### config.mk
export PLATFORM = asap7
export DESIGN_NAME = fetch_queue
export DESIGN_NICKNAME = d
export VERILOG_FILES = /design/src/rtl/fetch_queue.sv
export SDC_FILE = /design/constraint.sdc
export NUM_CORES = 1
export LEC_CHECK = 0
export ABC_AREA = 1
export BUFFER_PORTS_ARGS = -buffer_cell BUFx2_ASAP7_75t_R
export CAP_MARGIN = 25
export CORE_AREA = 1 1 23.5 23.7
export CORNER = BC
export CTS_BUF_LIST = BUFx4_ASAP7_75t_R BUFx8_ASAP7_75t_R
export DETAILED_ROUTE_END_ITERATION = 6
export DIE_AREA = 0 0 24.5 24.7
export PLACE_DENSITY = 0.65
export SLEW_MARGIN = 20
export SYNTH_ARGS = -nofsm -noshare
export SYNTH_HDL_FRONTEND = slang
export SYNTH_SLANG_ARGS = --single-unit
### constraint.sdc
# times in ps, capacitances in fF
create_clock -name clk -period 225 [get_ports clk]
set_input_delay 45 -clock clk [delete_from_list [all_inputs] [get_ports clk]]
set_output_delay 45 -clock clk [all_outputs]
set_load 0.5 [all_outputs]
### src/rtl/fetch_queue.sv
// -----------------------------------------------------------------------------
// fetch_queue
//   Decoupled instruction-fetch front end. It issues sequential reads to a
//   1-cycle-latency instruction RAM and buffers up to DEPTH {pc, instr} pairs.
//   It hands them to IF/ID through a valid/ready handshake. A taken branch
//   (redirect) flushes the queue and restarts fetching at the new address.
//   core_start / core_end bracket the active period.
//
// Ports
//   clk          rising-edge clock
//   rst          synchronous reset, active-high
//   core_start   pulse: leave IDLE and fetch from RESET_PC
//   core_end     pulse: stop fetching, discard queue, park in HALT
//   imem_req     read strobe to instruction RAM
//   imem_addr    read address (current fetch pc)
//   imem_rdata   RAM read data, valid the cycle after imem_req
//   redirect     taken branch/jump: flush and refetch
//   redirect_pc  new fetch address (low 2 bits ignored)
//   deq_valid    queue head valid
//   deq_ready    IF/ID accepts head
//   deq_instr    head instruction
//   deq_pc       head pc
//   count        occupied entries
// -----------------------------------------------------------------------------
module fetch_queue #(
  parameter int              XLEN     = 32,
  parameter int              DEPTH    = 4,
  parameter logic [XLEN-1:0] RESET_PC = '0,
  parameter logic [XLEN-1:0] PC_STEP  = 4
) (
  input  logic                       clk,
  input  logic                       rst,
  input  logic                       core_start,
  input  logic                       core_end,
  output logic                       imem_req,
  output logic [XLEN-1:0]            imem_addr,
  input  logic [31:0]                imem_rdata,
  input  logic                       redirect,
  input  logic [XLEN-1:0]            redirect_pc,
  output logic                       deq_valid,
  input  logic                       deq_ready,
  output logic [31:0]                deq_instr,
  output logic [XLEN-1:0]            deq_pc,
  output logic [$clog2(DEPTH+1)-1:0] count
);

  localparam int PW = $clog2(DEPTH);
  localparam int CW = $clog2(DEPTH+1);
  localparam logic [CW:0] OCC_MAX = (CW+1)'(DEPTH);

  typedef enum logic [1:0] {S_IDLE, S_RUN, S_HALT} state_t;

  state_t          r_state, w_state_nxt;
  logic [XLEN-1:0] r_fpc;
  logic [XLEN-1:0] r_req_addr;
  logic            r_inflight;
  logic            r_kill;
  logic [CW-1:0]   r_count, w_count_nxt;
  logic [PW-1:0]   r_wr_ptr, r_rd_ptr;
  logic [XLEN-1:0] r_mem_pc    [DEPTH];
  logic [31:0]     r_mem_instr [DEPTH];

  logic            w_run, w_flush, w_enq, w_pop;
  logic [CW:0]     w_occ;

  // ---------------------------------------------------------------------------
  // FSM
  // ---------------------------------------------------------------------------
  // NOTE: every always_comb output gets a default first so no path can leave it
  // unassigned and infer a latch.
  always_comb begin
    w_state_nxt = r_state;
    unique case (r_state)
      S_IDLE:  if (core_start) w_state_nxt = S_RUN;
      S_RUN:   if (core_end)   w_state_nxt = S_HALT;
      S_HALT:  w_state_nxt = S_HALT;
      default: w_state_nxt = S_IDLE;
    endcase
  end

  // NOTE: state is updated with non-blocking assignments so every flop samples
  // pre-edge values regardless of block evaluation order.
  always_ff @(posedge clk) begin
    if (rst) r_state <= S_IDLE;
    else     r_state <= w_state_nxt;
  end

  // ---------------------------------------------------------------------------
  // Issue / handshake
  // ---------------------------------------------------------------------------
  // The in-flight word already owns a slot, so a request only goes out when
  // stored entries plus the pending response leave room for one more.
  assign w_run     = (r_state == S_RUN);
  assign w_occ     = {1'b0, r_count} + {{CW{1'b0}}, r_inflight};
  assign w_flush   = w_run & (core_end | redirect);
  assign imem_req  = w_run & (w_occ < OCC_MAX) & ~redirect;
  assign imem_addr = r_fpc;
  assign deq_valid = w_run & (r_count != '0) & ~redirect;
  assign w_pop     = deq_valid & deq_ready;
  // A response landing in a flush cycle belongs to the discarded stream.
  assign w_enq     = w_run & r_inflight & ~r_kill & ~w_flush;
  assign count     = r_count;
  assign deq_pc    = deq_valid ? r_mem_pc[r_rd_ptr]    : '0;
  assign deq_instr = deq_valid ? r_mem_instr[r_rd_ptr] : '0;

  always_comb begin
    w_count_nxt = r_count;
    if (w_enq && !w_pop)      w_count_nxt = r_count + CW'(1);
    else if (!w_enq && w_pop) w_count_nxt = r_count - CW'(1);
  end

  // ---------------------------------------------------------------------------
  // Fetch pc, in-flight tracking, queue pointers
  // ---------------------------------------------------------------------------
  always_ff @(posedge clk) begin
    if (rst) begin
      r_fpc      <= RESET_PC;
      r_req_addr <= '0;
      r_inflight <= 1'b0;
      r_kill     <= 1'b0;
      r_count    <= '0;
      r_wr_ptr   <= '0;
      r_rd_ptr   <= '0;
    end else begin
      r_inflight <= imem_req;
      r_kill     <= w_flush & r_inflight;
      if (imem_req) r_req_addr <= r_fpc;

      if (r_state == S_IDLE && core_start)
        r_fpc <= RESET_PC;
      else if (w_run && core_end)
        r_fpc <= r_fpc;
      else if (redirect)
        r_fpc <= {redirect_pc[XLEN-1:2], 2'b00};
      else if (imem_req)
        r_fpc <= r_fpc + PC_STEP;

      if (w_flush) begin
        r_count  <= '0;
        r_wr_ptr <= '0;
        r_rd_ptr <= '0;
      end else begin
        r_count <= w_count_nxt;
        if (w_enq) r_wr_ptr <= r_wr_ptr + PW'(1);
        if (w_pop) r_rd_ptr <= r_rd_ptr + PW'(1);
      end
    end
  end

  // NOTE: the storage array has no reset; entries are only observable once
  // count says they were written, and the head outputs are gated by deq_valid.
  always_ff @(posedge clk) begin
    if (w_enq) begin
      r_mem_pc[r_wr_ptr]    <= r_req_addr;
      r_mem_instr[r_wr_ptr] <= imem_rdata;
    end
  end

endmodule

Yosys cells after proc, flatten, opt, wreduce, memory -nomap -nowiden
Memory sizes are Yosys's and may differ from the RTL's. A register that Yosys moved wholly into a read port is not among the register bits.
Index checks and enable logic that the tools add are counted.
{"block": "word_totals", "input_bits": 70, "mem_bits_rw": 256, "wordCells": 65, "output_inout_bits": 101, "mem_count": 2, "reg_bits": 75}
{"block": "op_classes", "n_addsub": 6, "n_eq_ne": 4, "bitwise": 15, "n_reduce_logical": 14, "n_mux": 15, "n_lt_le_gt_ge": 1}
{"memory": "r_mem_instr", "depth": 4, "width": 32, "read_ports": 1, "rd_clocked_by_memory_dff": 1, "wr": 1, "line": "61", "text": "logic [31:0] r_mem_instr [DEPTH];"}
{"memory": "r_mem_pc", "depth": 4, "width": 32, "read_ports": 1, "rd_clocked_by_memory_dff": 1, "wr": 1, "line": "60", "text": "logic [XLEN-1:0] r_mem_pc [DEPTH];"}
{"op": "2-to-1 mux 32 bit", "count": 4}
{"op": "adder 32 x 3 -> 32 bit, second input constant", "count": 1}
{"op": "2-to-1 mux 2 bit", "count": 6}
{"op": "bitwise AND 1 bit", "count": 10}
{"op": "2-to-1 mux 3 bit", "count": 2}
{"op": "one-hot mux 2 bit (3 select lines)", "count": 1}
{"op": "adder 2 x 1 -> 2 bit, second input constant", "count": 2}
{"op": "adder 3 x 1 -> 4 bit", "count": 1}
{"op": "logical AND 1 bit", "count": 4}
{"op": "< comparator 4 x 3 -> 1 bit, second input constant", "count": 1}
{"op": "!= test 2 bit, second input constant", "count": 2}
{"op": "NOT 1 bit", "count": 4}
{"op": "AND reduction 2 bit", "count": 2}
{"op": "nonzero test 2 bit", "count": 2}
{"op": "OR reduction 2 bit", "count": 2}
{"op": "adder 3 x 1 -> 3 bit, second input constant", "count": 1}
{"op": "nonzero test 3 bit", "count": 1}
{"op": "subtractor 3 x 1 -> 3 bit, second input constant", "count": 1}
{"op": "equality test 2 x 1 -> 1 bit, second input constant", "count": 1}
{"op": "equality test 2 bit, second input constant", "count": 1}
{"op": "logical NOT 1 bit", "count": 2}
{"op": "logical NOT 2 bit", "count": 1}
{"op": "2-to-1 mux 1 bit", "count": 2}
{"op": "OR 1 bit", "count": 1}

Longest topological paths before layout
Gate-level depths: netlist (run 1).
{"block": "depth", "word_depth": 8, "depth_mapped": 11, "mapped_depth_nobuf": 9}

Least setup slack after synthesis (run 1)
Ideal clock, no wire load.
{"block": "synth_timing", "kind": "input to register", "from": "input redirect", "to": "memory r_mem_pc[0][10]", "path_slack_ps": 7.6, "arrival_time_ps": 202.4, "setup_time_ps": 15.1, "n_path_buf": 3, "path_stages": 9, "path_cell_list": "BUFx6f INVx4 NAND2x2 OR4x2 OR3x1 BUFx3 BUFx3 NAND2x1 OA21x2"}
{"block": "synth_via", "elab_chain_cells": 6}
{"item": "from (decl)", "line": "38", "text": "input logic redirect,"}
{"item": "OR 1 bit", "line": "95", "text": "assign w_flush = w_run & (core_end | redirect);"}
{"item": "bitwise AND 1 bit", "line": "95"}
{"item": "NOT 1 bit", "line": "101", "text": "assign w_enq = w_run & r_inflight & ~r_kill & ~w_flush;"}
{"item": "bitwise AND 1 bit", "line": "101"}
{"item": "2-to-1 mux 1 bit", "line": "153", "text": "if (w_enq) begin"}
{"item": "2-to-1 mux 1 bit (not written as such)", "line": "154", "text": "r_mem_pc[r_wr_ptr] <= r_req_addr;"}
{"item": "to (decl)", "line": "60"}
No other way between the ends.

==> implementation parameters, run 1 <==
Parameter                              Value

Outcome
  Outcome ... complete, but fails checks
  Failing checks ... setup timing

Worst setup path
  Endpoint arrival time on the critical path ... ~220 ps
  Worst-path fanout max ... 21
  Worst setup EP type ... primary output
  Top Family by Delay on Critical Path ... flip-flops
  Worst EP required ... approximately 180 ps
  Buffers & Inverters on Critical Path ... 3
  Stage delay of the slowest cell on the critical path ... around 56 ps
  Cell-by-cell trace of the critical path ... INVx4 -> BUFx6f -> AO21x1 -> AO21x1 -> AOI21x1 -> BUFx2
  Startpoint kind of the worst setup timing path ... flip-flop
  Critical register-to-register path startpoint ... r_state[1]
  Slowest-stage cell, CP ... DFFHQNx2_ASAP7_75t_R
  Most numerous cell on the critical path ... AO21x1_ASAP7_75t_R
  Category of the most critical setup path ... reg -> out

Finish
  Leading cell type in the layout, fill and taps excluded ... AO21x1_ASAP7_75t_R
  Share of post-route cells with drive strength above 1 ... 37.1%
  Area delta synth->final ... 20.1%
  Diode count ... 0
  Cell Count, Final, Fillers Out ... 2207
  Total non-filler cell area in the finished layout ... around 270 um^2
  Most used cells in the layout excluding fill and tap cells ... 333 x AO21x1_ASAP7_75t_R, 319 x DFFHQNx1_ASAP7_75t_R, 256 x OA21x2_ASAP7_75t_R
  Fill cell instance count of the final layout ... ~2600
  Number of nets in the layout ... between 2000 and 2500

Clock tree
  Number of sinks driven by the clock tree ... about 320
  H-tree depth reported by CTS ... 2
  Clock Path Buffers ... 3
  Clock slew at reported path FFs ... roughly 11 ps
  Clock tree root driver cell ... BUFx8_ASAP7_75t_R
  TritonCTS clock tree ... done
  Inserted Clock Buffers ... 39
  Worst skew pair latency ... around 64 ps

Global route
  Number of global-route vias before repair ... approximately 15000
  Global routing usage on M2 ... between 20% and 30%
  GR Layer Usage M3 ... 19.4%
  Overall fraction of global-route tracks in use ... approximately a tenth
  Most congested layer reported by global routing ... M2
  Maximum number of pins on one net before global-route repair ... 63
  Wire length of the first global-routing pass ... 7.65 mm
  Fraction of M4 tracks used by global routing ... 2.55%
  Leftover overflow at the end of global routing ... 0

Detailed routing
  Residual DRC ... 0
  Count of routing violations after the opening detailed-route iteration ... 251
  Detailed-route via count ... between 15000 and 20000
  WL per Instance ... between 2 and 2.5 um
  Count of TritonRoute iterations in the first routing pass ... 4
  Routed vias/inst ... around 7.2
  Final antenna-violating net count ... 0
  Wirelength, routed ... between 5 and 6 mm

Yosys
  Post-synth top area share ... 41.7%
  Share of the yosys chip area belonging to registers ... 41.7%
  Synthesized area per cell ... approximately 0.13 um^2
  Most area-consuming cells after synthesis ... DFFHQNx1_ASAP7_75t_R 42%, AO21x1_ASAP7_75t_R 13%, OA21x2_ASAP7_75t_R 12%
  Yosys synthesis warning count ... 1
  Flops & latches, synth ... about 320
  Area leader, netlist ... DFFHQNx1_ASAP7_75t_R
  Synthesized instance count ... between 1500 and 2000
  Synth unique cells ... 34
  Mapped cell area ... approximately 220 um^2

STA
  Setup repair after global routing missed its margin ... true
  Final sum of negative setup slack ... -2475 ps
  Hold Fails Final Rpt ... 0
  Relative slew slack ... about three quarters
  Time the worst path needs with I/O delays and setup ... between 200 and 300 ps
  Share of the clock period used by the worst path ... 119%
  Final worst setup slack ... -43.5 ps
  Hold_ws ... approximately 5.6 ps
  Final setup violation count ... 64
  Maximum frequency from static timing analysis ... about 3.7 GHz
  Number of max-slew violations in the final report ... 0
  Slew of the pin with the lowest slew margin ... between 80 and 90 ps
  Worst Skew ... 3.84 ps

Die
  Number of I/O pins ... around 170
  Core footprint ... roughly 500 um^2
  Die extent in x ... ~25 um
  Number of rows in the core area ... 83
  Chip Height ... around 25 um
  Starting Density ... about 45%
  Floorplan die area ... around 600 um^2

Placed design
  Half-perimeter wire length of the detailed placement result ... between 3 and 4 mm
  Number of input and output port buffers inserted ... 164
  Post-placement cell count ... 2038
  Routability congestion estimate ... 0.536
  Area after DPL ... around 240 um^2
  Post-Place Worst Slack ... -12.0 ps

Job
  Max-cap violations ... 0

Min path
  Min-delay src ... rst
  Worst min path class ... in -> reg

Power
  Maximum VDD drop ... around 0.0064 V
  Power density over cell area ... 18100 mW/mm^2
  Static leakage ... between 200 and 250 nW
[flip-flops by register name (all words and copies together), names as in the netlist, named ones only]
signal and count:
r_mem_pc 120, r_inflight 1, count 3, r_wr_ptr 2, r_kill 1, imem_addr 30, r_req_addr 30, r_state 2
r_rd_ptr 2, r_mem_instr 128
[layout make-up]
type	count	area [um^2]	area share [%]
multi-input cells	1211	117	43.5
flip-flops and latches	321	93.6	34.8
repair buffers	343	38.2	14.2
clock buffers	67	10.6	3.95
well taps	166	4.84	1.80
inverters	90	4.23	1.57
clock inverters	3	0.175	0.0650
repair inverters	2	0.175	0.0650
tie cells	4	0.175	0.0650
[timing repair]
action | 4_1_cts | 5_1_grt
endpoints found under the setup margin | 64 | 259
setup buffers | 24 | 14
pin swaps | 18 | 31
gates resized for setup | 104 | 88
cloned | 9 | 21
hold buffers | 33 | 0
hold endpoints to repair | 129 | 0
[per-layer routing]
metal | routed length [um] | up-vias
M7 | 0 | -
M6 | 0 | 0
M5 | 130 | 0
M4 | 463 | 151
M3 | 2490 | 780
M2 | 2100 | 8723
M1 | - | 6345
[worst paths after layout]
kind | end | slack [ps] | cells after the start
worst max-delay path | deq_instr[28] | -43 | 6
worst min-delay path | r_inflight | 6 | 3
worst max register to register | r_mem_pc[1][12] | 1 | 11
worst min register to register | r_rd_ptr[1] | 41 | 1
[power by group]
part | internal (mW) | switching (mW)
Combinational | 0.298 | 0.248
Clock | 1.20 | 0.778
Sequential | 2.28 | 0.0617
[through the flow]
stage                     utilization, %  total power [mW]
after floorplan                        -              2.84
after global placement              47.7              2.93
after detailed placement            47.7              2.94
after CTS                           51.7              4.89
after global routing                53.5              4.99
final                               53.5              4.87
[Yosys cell counts (all sizes together)]
library cell / n
AO21: 333
DFFHQN: 321
NAND2: 262
OA21: 256
NOR2: 160
BUF: 130
AOI21: 96
INV: 90
AND2: 27
OAI21: 27
AND3: 16
AOI211: 7
XOR2: 5
OR2: 4
AND4: 3
NAND3: 3
AOI22: 2
NOR3: 2
OR4: 2
XNOR2: 2
AO22: 1
OR3: 1
TIELO: 1
[cells by family (layout without fill, tap and decap cells)]
family / after synthesis / count (layout) / share of synthesized area, %
other: 1 / 4 / 0.0195
and+or+nand+nor: 480 / 482 / 19.0
DFF: 321 / 321 / 41.7
AOI/OAI and AO/OA: 722 / 722 / 31.8
buffers and inverters: 220 / 505 / 7.01
xor gates and xnor gates: 7 / 7 / 0.501
[worst min-delay path: cells and delay by family]
family | cells | cell delay (ps)
and+or+nand+nor | 1 | 9
buffers and inverters | 2 | 25
Note: power is estimated with default switching activity, not from simulation.
==> run 2: changes to the inputs <==
--- a/config.mk
+++ b/config.mk
@@ -5,7 +5,6 @@
 export SDC_FILE = /design/constraint.sdc
 export NUM_CORES = 1
 export LEC_CHECK = 0
-export ABC_AREA = 1
 export BUFFER_PORTS_ARGS = -buffer_cell BUFx2_ASAP7_75t_R
 export CAP_MARGIN = 25
 export CORE_AREA = 1 1 23.5 23.7
@@ -13,8 +12,7 @@
 export CTS_BUF_LIST = BUFx4_ASAP7_75t_R BUFx8_ASAP7_75t_R
 export DETAILED_ROUTE_END_ITERATION = 6
 export DIE_AREA = 0 0 24.5 24.7
-export PLACE_DENSITY = 0.65
-export SLEW_MARGIN = 20
+export PLACE_DENSITY = 0.67
 export SYNTH_ARGS = -nofsm -noshare
 export SYNTH_HDL_FRONTEND = slang
 export SYNTH_SLANG_ARGS = --single-unit
==> run 2 against run 1 <==
- the flow still finishes with violations (setup timing)
- die area stayed put
- total power is 0.57% lower
- sequential share of layout area is 1.7 points higher
==> implementation parameters, run 2 <==
Parameter                              Value

Detailed routing
  Routed vias/inst ... around 7.2
  Wirelength, routed ... about 4.8 mm
  Detailed-route via count ... roughly 16000
  Residual DRC ... 0
  Count of routing violations after the opening detailed-route iteration ... between 300 and 400
  WL per Instance ... 2.16 um
  Final antenna-violating net count ... 0
  Count of TritonRoute iterations in the first routing pass ... 4

Finish
  Diode count ... 0
  Share of post-route cells with drive strength above 1 ... a little over two fifths
  Top reg by flops ... r_mem_instr
  Most used cells in the layout excluding fill and tap cells ... 323 x NAND2x1_ASAP7_75t_R, 320 x DFFHQNx1_ASAP7_75t_R, 231 x OA21x2_ASAP7_75t_R
  Leading cell type in the layout, fill and taps excluded ... NAND2x1_ASAP7_75t_R
  Number of nets in the layout ... approximately 2100
  Max reg flops ... 128
  Largest registers in the final layout ... r_mem_instr x128, r_mem_pc x120
  Area delta synth->final ... 14.6%

Worst setup path
  Worst reg-to-reg setup slack ... roughly 10 ps
  Stages on worst setup path ... 4
  Startpoint kind of the worst setup timing path ... flip-flop
  Endpoint arrival time on the critical path ... roughly 230 ps
  Worst setup EP type ... primary output
  Worst-path fanout max ... 40
  Worst EP required ... between 150 and 200 ps
  Buffers & Inverters on Critical Path ... 2
  Cells on worst reg2reg path ... 5
  Stage delay of the slowest cell on the critical path ... roughly 55 ps
  Cell-by-cell trace of the critical path ... BUFx6f -> OA211x2 -> OA21x2 -> BUFx3
  Category of the most critical setup path ... reg -> out
  Slowest-stage cell, CP ... DFFHQNx3_ASAP7_75t_R
  Top Family by Delay on Critical Path ... compound AO/OA/AOI/OAI gates

Job
  Max-cap violations ... 0

Outcome
  Outcome ... complete, but fails checks
  Failing checks ... setup timing

Global route
  Leftover overflow at the end of global routing ... 0
  Wire length of the first global-routing pass ... between 7 and 8 mm
  Overall fraction of global-route tracks in use ... around a tenth
  Number of global-route vias before repair ... about 15000
  Maximum number of pins on one net before global-route repair ... 41

Min path
  WHS Path Cells ... 3
  Worst min path class ... in -> reg

Clock tree
  Clock tree root driver cell ... BUFx8_ASAP7_75t_R
  H-tree depth reported by CTS ... 2
  Clock Path Buffers ... 3
  Clock slew at reported path FFs ... 12 ps
  Worst skew pair latency ... ~63 ps
  Number of sinks driven by the clock tree ... ~320
  Inserted Clock Buffers ... 39
  TritonCTS clock tree ... done

Die
  Chip Height ... around 25 um
  Floorplan die area ... 605 um^2
  Number of rows in the core area ... slightly above 80
  Core footprint ... about 500 um^2
  Die extent in x ... between 20 and 25 um
  Starting Density ... approximately 44%
  Number of I/O pins ... 171

STA
  Slew of the pin with the lowest slew margin ... approximately 90 ps
  Worst Skew ... 3.88 ps
  Number of max-slew violations in the final report ... 0
  Hold_ws ... 6.37 ps
  Time the worst path needs with I/O delays and setup ... approximately 270 ps
  Final setup violation count ... 64
  Relative slew slack ... between 70% and 80%
  Hold Fails Final Rpt ... 0
  Share of the clock period used by the worst path ... 122%
  Maximum frequency from static timing analysis ... roughly 3.6 GHz
  Setup repair after global routing missed its margin ... true
  Final worst setup slack ... -49.9 ps

Power
  Maximum VDD drop ... between 0.006 and 0.007 V
  Cell Int Power ... 3.75 mW
  Switching power summed over all nets ... 1.09 mW
  Share of power burned in the clock network ... 39.0%
  Static leakage ... 194 nW
  Post-layout total power ... approximately 4.8 mW
  Combinational Power Share ... between 10% and 20%
  Sequential group share of total power ... between 40 and 50%
  Power density over cell area ... 18800 mW/mm^2
  Switching share of power ... roughly 23%

Yosys
  Synth unique cells ... 34
  Area leader, netlist ... DFFHQNx1_ASAP7_75t_R
  Most instantiated library cell after synthesis ... NAND2x1_ASAP7_75t_R
  Most area-consuming cells after synthesis ... DFFHQNx1_ASAP7_75t_R 42%, NAND2x1_ASAP7_75t_R 13%, OA21x2_ASAP7_75t_R 11%
  Post-synth ARST share ... 0%
  Post-synth top area share ... about two fifths
  Synthesized instance count ... 1790
  Flops & latches, synth ... ~320
  Synthesized area per cell ... around 0.13 um^2
  Share of the yosys chip area belonging to registers ... between 40% and 50%
  Mapped cell area ... between 200 and 250 um^2
  Yosys synthesis warning count ... 1
  Most numerous cell types in the synthesized netlist ... 324 x NAND2x1_ASAP7_75t_R, 321 x DFFHQNx1_ASAP7_75t_R, 231 x OA21x2_ASAP7_75t_R, 204 x INVx1_ASAP7_75t_R, 162 x OA211x2_ASAP7_75t_R
  Primary FF master, synth ... DFFHQNx1_ASAP7_75t_R

Placed design
  Routability congestion estimate ... approximately 0.55
  Half-perimeter wire length of the detailed placement result ... around 3.2 mm
  Number of input and output port buffers inserted ... between 150 and 200
[run 2: kinds of logic (layout without fill, tap and decap cells)]
group / after synthesis / after routing / synth area share (%)
AND/OR/NAND/NOR: 537 / 537 / 21.4
flip-flops: 321 / 321 / 41.8
XOR/XNOR: 4 / 4 / 0.286
other: 1 / 4 / 0.0195
buffers and inverters: 351 / 596 / 9.34
AO/OA/AOI/OAI: 576 / 576 / 27.1
[run 2: layout make-up]
cell class / count / area (um^2)
Sequential cell: 321 / 93.6
Tap cell: 166 / 4.84
Timing Repair Buffer: 326 / 29.2
Multi-Input combinational cell: 1117 / 110
Inverter: 204 / 8.94
Fill cell: 2517 / 247
Tie cell: 4 / 0.175
Clock inverter: 5 / 0.321
Clock buffer: 61 / 9.80
[run 2: layer usage]
metal / wire length, um / GRT usage (%) / up-vias
M2: 1960 / 22.9 / 8575
M6: 0 / 0 / 0
M3: 2230 / 18.5 / 824
M4: 473 / 2.87 / 132
M7: 0 / 0 / -
M1: - / - / 6396
M5: 103 / 1.67 / 0
[run 2: final timing paths]
path,end,startpoint
worst min-delay path,imem_addr[16],redirect_pc[16]
worst max-delay path,deq_pc[17],flip-flop
worst max register to register,imem_addr[31],imem_addr[6]
worst min register to register,r_kill,r_inflight
[run 2: timing repair]
action,CTS,global route
resized for setup,34,4
setup endpoints to repair,64,64
pin swaps,2,5
endpoints found under the hold margin,70,0
setup buffers,6,3
hold buffers,37,0
[run 2: through the flow]
stage	cells	util, %	setup slack (ps)	setup TNS [ps]	instance area (um^2)
6_report	2204	51.0	-49.9	-2812	257
5_1_grt	2204	51.0	-57.3	-3411	257
4_1_cts	2202	51.0	-51.3	-3061	257
2_1_floorplan	1793	-	0.940	0	224
3_3_place_gp	2093	48.1	-17.5	-1794	242
3_5_place_dp	2093	48.1	-19.4	-2334	242
[run 2: worst min-delay path: cells and delay by family]
kind,cells,cell delay (ps)
AOI/OAI and AO/OA,2,25
buffers and inverters,1,11
[run 2: power by group through the flow]
stage               logic [mW]  registers [mW]  clock network, mW
floorplan                0.425            2.47                  0
global route             0.570            2.42               1.97
global placement         0.520            2.47                  0
CTS                      0.544            2.41               1.91
finish                   0.544            2.41               1.88
detailed placement       0.525            2.47                  0
==> run 3: changes to the inputs <==
--- a/config.mk
+++ b/config.mk
@@ -7,12 +7,12 @@
 export LEC_CHECK = 0
 export BUFFER_PORTS_ARGS = -buffer_cell BUFx2_ASAP7_75t_R
 export CAP_MARGIN = 25
-export CORE_AREA = 1 1 23.5 23.7
+export CORE_AREA = 1 1 20.3 20.5
 export CORNER = BC
 export CTS_BUF_LIST = BUFx4_ASAP7_75t_R BUFx8_ASAP7_75t_R
 export DETAILED_ROUTE_END_ITERATION = 6
-export DIE_AREA = 0 0 24.5 24.7
-export PLACE_DENSITY = 0.67
+export DIE_AREA = 0 0 21.3 21.5
+export PLACE_DENSITY = 0.85
 export SYNTH_ARGS = -nofsm -noshare
 export SYNTH_HDL_FRONTEND = slang
 export SYNTH_SLANG_ARGS = --single-unit
==> run 3 against run 2 <==
- via count increased by 3.8%
- cell count decreased by 0.27%
- cell area increased by 0.82%
- sequential power about the same
- highest routed layer unchanged
- wire length decreased by 1.9%
- the flow still finishes with violations (setup timing)
==> implementation parameters, run 3 (synthesized netlist as in run 2, its figures left out) <==
Parameter                              Value

Global route
  Wire length of the first global-routing pass ... slightly above 7 mm
  Leftover overflow at the end of global routing ... 0
  Maximum number of pins on one net before global-route repair ... about 40
  GR Layer Usage M3 ... about 25%
  Overall fraction of global-route tracks in use ... 11.9%
  Fraction of M4 tracks used by global routing ... under 10%
  Global routing usage on M2 ... between 20% and 30%
  Most congested layer reported by global routing ... M2
  Number of global-route vias before repair ... between 15000 and 20000

Worst setup path
  Worst-path fanout max ... 16
  Startpoint kind of the worst setup timing path ... flip-flop
  Buffers & Inverters on Critical Path ... 3
  Worst EP required ... about 180 ps
  Slowest-stage cell, CP ... DFFHQNx3_ASAP7_75t_R
  Cell-by-cell trace of the critical path ... BUFx12f -> BUFx6f -> NAND2x1 -> OA211x2 -> OA21x2 -> BUFx2
  Top Family by Delay on Critical Path ... flip-flops
  Worst setup EP type ... primary output
  Category of the most critical setup path ... reg -> out
  Endpoint arrival time on the critical path ... between 200 and 250 ps
  Stage delay of the slowest cell on the critical path ... ~56 ps

Finish
  Top reg by flops ... r_mem_instr
  Cell Count, Final, Fillers Out ... ~2200
  Max reg flops ... around 130
  Most used cells in the layout excluding fill and tap cells ... 323 x NAND2x1_ASAP7_75t_R, 318 x DFFHQNx1_ASAP7_75t_R, 231 x OA21x2_ASAP7_75t_R
  Leading cell type in the layout, fill and taps excluded ... NAND2x1_ASAP7_75t_R
  Utilization of the core after routing ... between 70% and 80%
  Area delta synth->final ... 15.6%
  Share of post-route cells with drive strength above 1 ... 44.2%
  Total non-filler cell area in the finished layout ... 259 um^2
  Diode count ... 0
  Number of nets in the layout ... roughly 2100
  Largest registers in the final layout ... r_mem_instr x128, r_mem_pc x120

STA
  Final sum of negative setup slack ... -3442 ps
  Hold Fails Final Rpt ... 0
  Share of the clock period used by the worst path ... 127%
  Number of max-slew violations in the final report ... 0
  Maximum frequency from static timing analysis ... approximately 3.5 GHz
  Worst Skew ... between 5 and 6 ps
  Hold_ws ... between 4 and 5 ps
  Slew of the pin with the lowest slew margin ... 93.3 ps
  Time the worst path needs with I/O delays and setup ... 285 ps
  Final setup violation count ... 64
  Final worst setup slack ... -59.7 ps
  Relative slew slack ... 70.9%
  Setup repair after global routing missed its margin ... true

Detailed routing
  Residual DRC ... 0
  WL per Instance ... ~2.1 um
  Final antenna-violating net count ... 0
  Count of routing violations after the opening detailed-route iteration ... ~470
  Wirelength, routed ... 4.68 mm
  Count of TritonRoute iterations in the first routing pass ... 4
  Detailed-route via count ... 16528
  Routed vias/inst ... 7.52

Min path
  Worst min path class ... in -> reg

Clock tree
  Clock Path Buffers ... 3
  Number of sinks driven by the clock tree ... between 300 and 400
  Clock tree root driver cell ... BUFx4_ASAP7_75t_R
  Inserted Clock Buffers ... 37
  TritonCTS clock tree ... done
  Clock slew at reported path FFs ... roughly 12 ps
  H-tree depth reported by CTS ... 2
  Worst skew pair latency ... between 70 and 80 ps

Placed design
  Post-Place Worst Slack ... -5.22 ps
  Post-placement cell count ... about 2100
  Half-perimeter wire length of the detailed placement result ... roughly 3.1 mm
  Routability congestion estimate ... roughly 0.56
  Area after DPL ... around 240 um^2
  Number of input and output port buffers inserted ... 164

Power
  Static leakage ... between 150 and 200 nW
  Switching power summed over all nets ... ~1.1 mW
  Post-layout total power ... ~4.7 mW
  Switching share of power ... between 20% and 30%
  Power density over cell area ... 18000 mW/mm^2
  Cell Int Power ... 3.59 mW
  Share of power burned in the clock network ... between 30 and 40%
  Combinational Power Share ... between 10% and 20%
  Sequential group share of total power ... between 50% and 60%
  Maximum VDD drop ... 0.00540 V

Die
  Chip Height ... about 22 um
  Core footprint ... between 300 and 400 um^2
  Starting Density ... slightly above 60%
  Number of rows in the core area ... 71
  Number of I/O pins ... around 170
  Floorplan die area ... around 460 um^2
  Die extent in x ... approximately 21 um

Outcome
  Outcome ... complete, but fails checks
  Failing checks ... setup timing

Job
  Max-cap violations ... 0
-- run 3: changes by cell type in the layout (fill, tap and decap cells not counted), sizes merged --
cell and change:
INV -4, BUF +22
-- run 3: area by class of cell --
class                      instances  area (um^2)
multi-input combinational       1117          110
tap                              142         4.14
fill                            1775          110
clock buffer                      56         8.49
sequential                       321         93.7
clock inverter                     1        0.102
inverter                         204         8.94
timing repair buffer             353         33.6
tie                                4        0.175
-- run 3: path summary, 6_finish.rpt --
| path | startpoint | endpoint | slack [ps] | cells after the start |
|---|---|---|---|---|
| min | redirect_pc[25] | imem_addr[25] | 4 | 4 |
| max reg2reg | count[1] | count[2] | 9 | 8 |
| min reg2reg | r_mem_instr[2][31] | r_mem_instr[2][31] | 45 | 2 |
| max | flip-flop | deq_instr[11] | -60 | 6 |
-- run 3: worst min-delay path, delay by kind of cell --
| family | cells | cell delay (ps) |
|---|---|---|
| AOI/OAI and AO/OA | 2 | 25 |
| buffers and inverters | 2 | 16 |
-- run 3: timing repair --
action	CTS	global route
gates cloned	0	7
setup buffers	4	7
pin swaps	1	5
resized for setup	53	23
setup endpoints to repair	64	64
hold buffers	56	4
hold endpoints to repair	89	5
-- run 3: per-layer routing --
layer | routed length [um] | up-vias | share of wire [%]
M7 | 0 | - | 0
M6 | 0 | 0 | 0
M5 | 123 | 0 | 2.6
M4 | 569 | 125 | 12
M3 | 2320 | 1090 | 49
M2 | 1670 | 8874 | 36
M1 | - | 6439 | -
-- run 3: power by group through the flow --
stage	Sequential [mW]	Clock (mW)	Combinational [mW]
floorplan	2.47	0	0.425
global placement	2.47	0	0.519
detailed placement	2.47	0	0.528
CTS	2.41	1.69	0.553
global route	2.42	1.77	0.581
finish	2.41	1.69	0.557
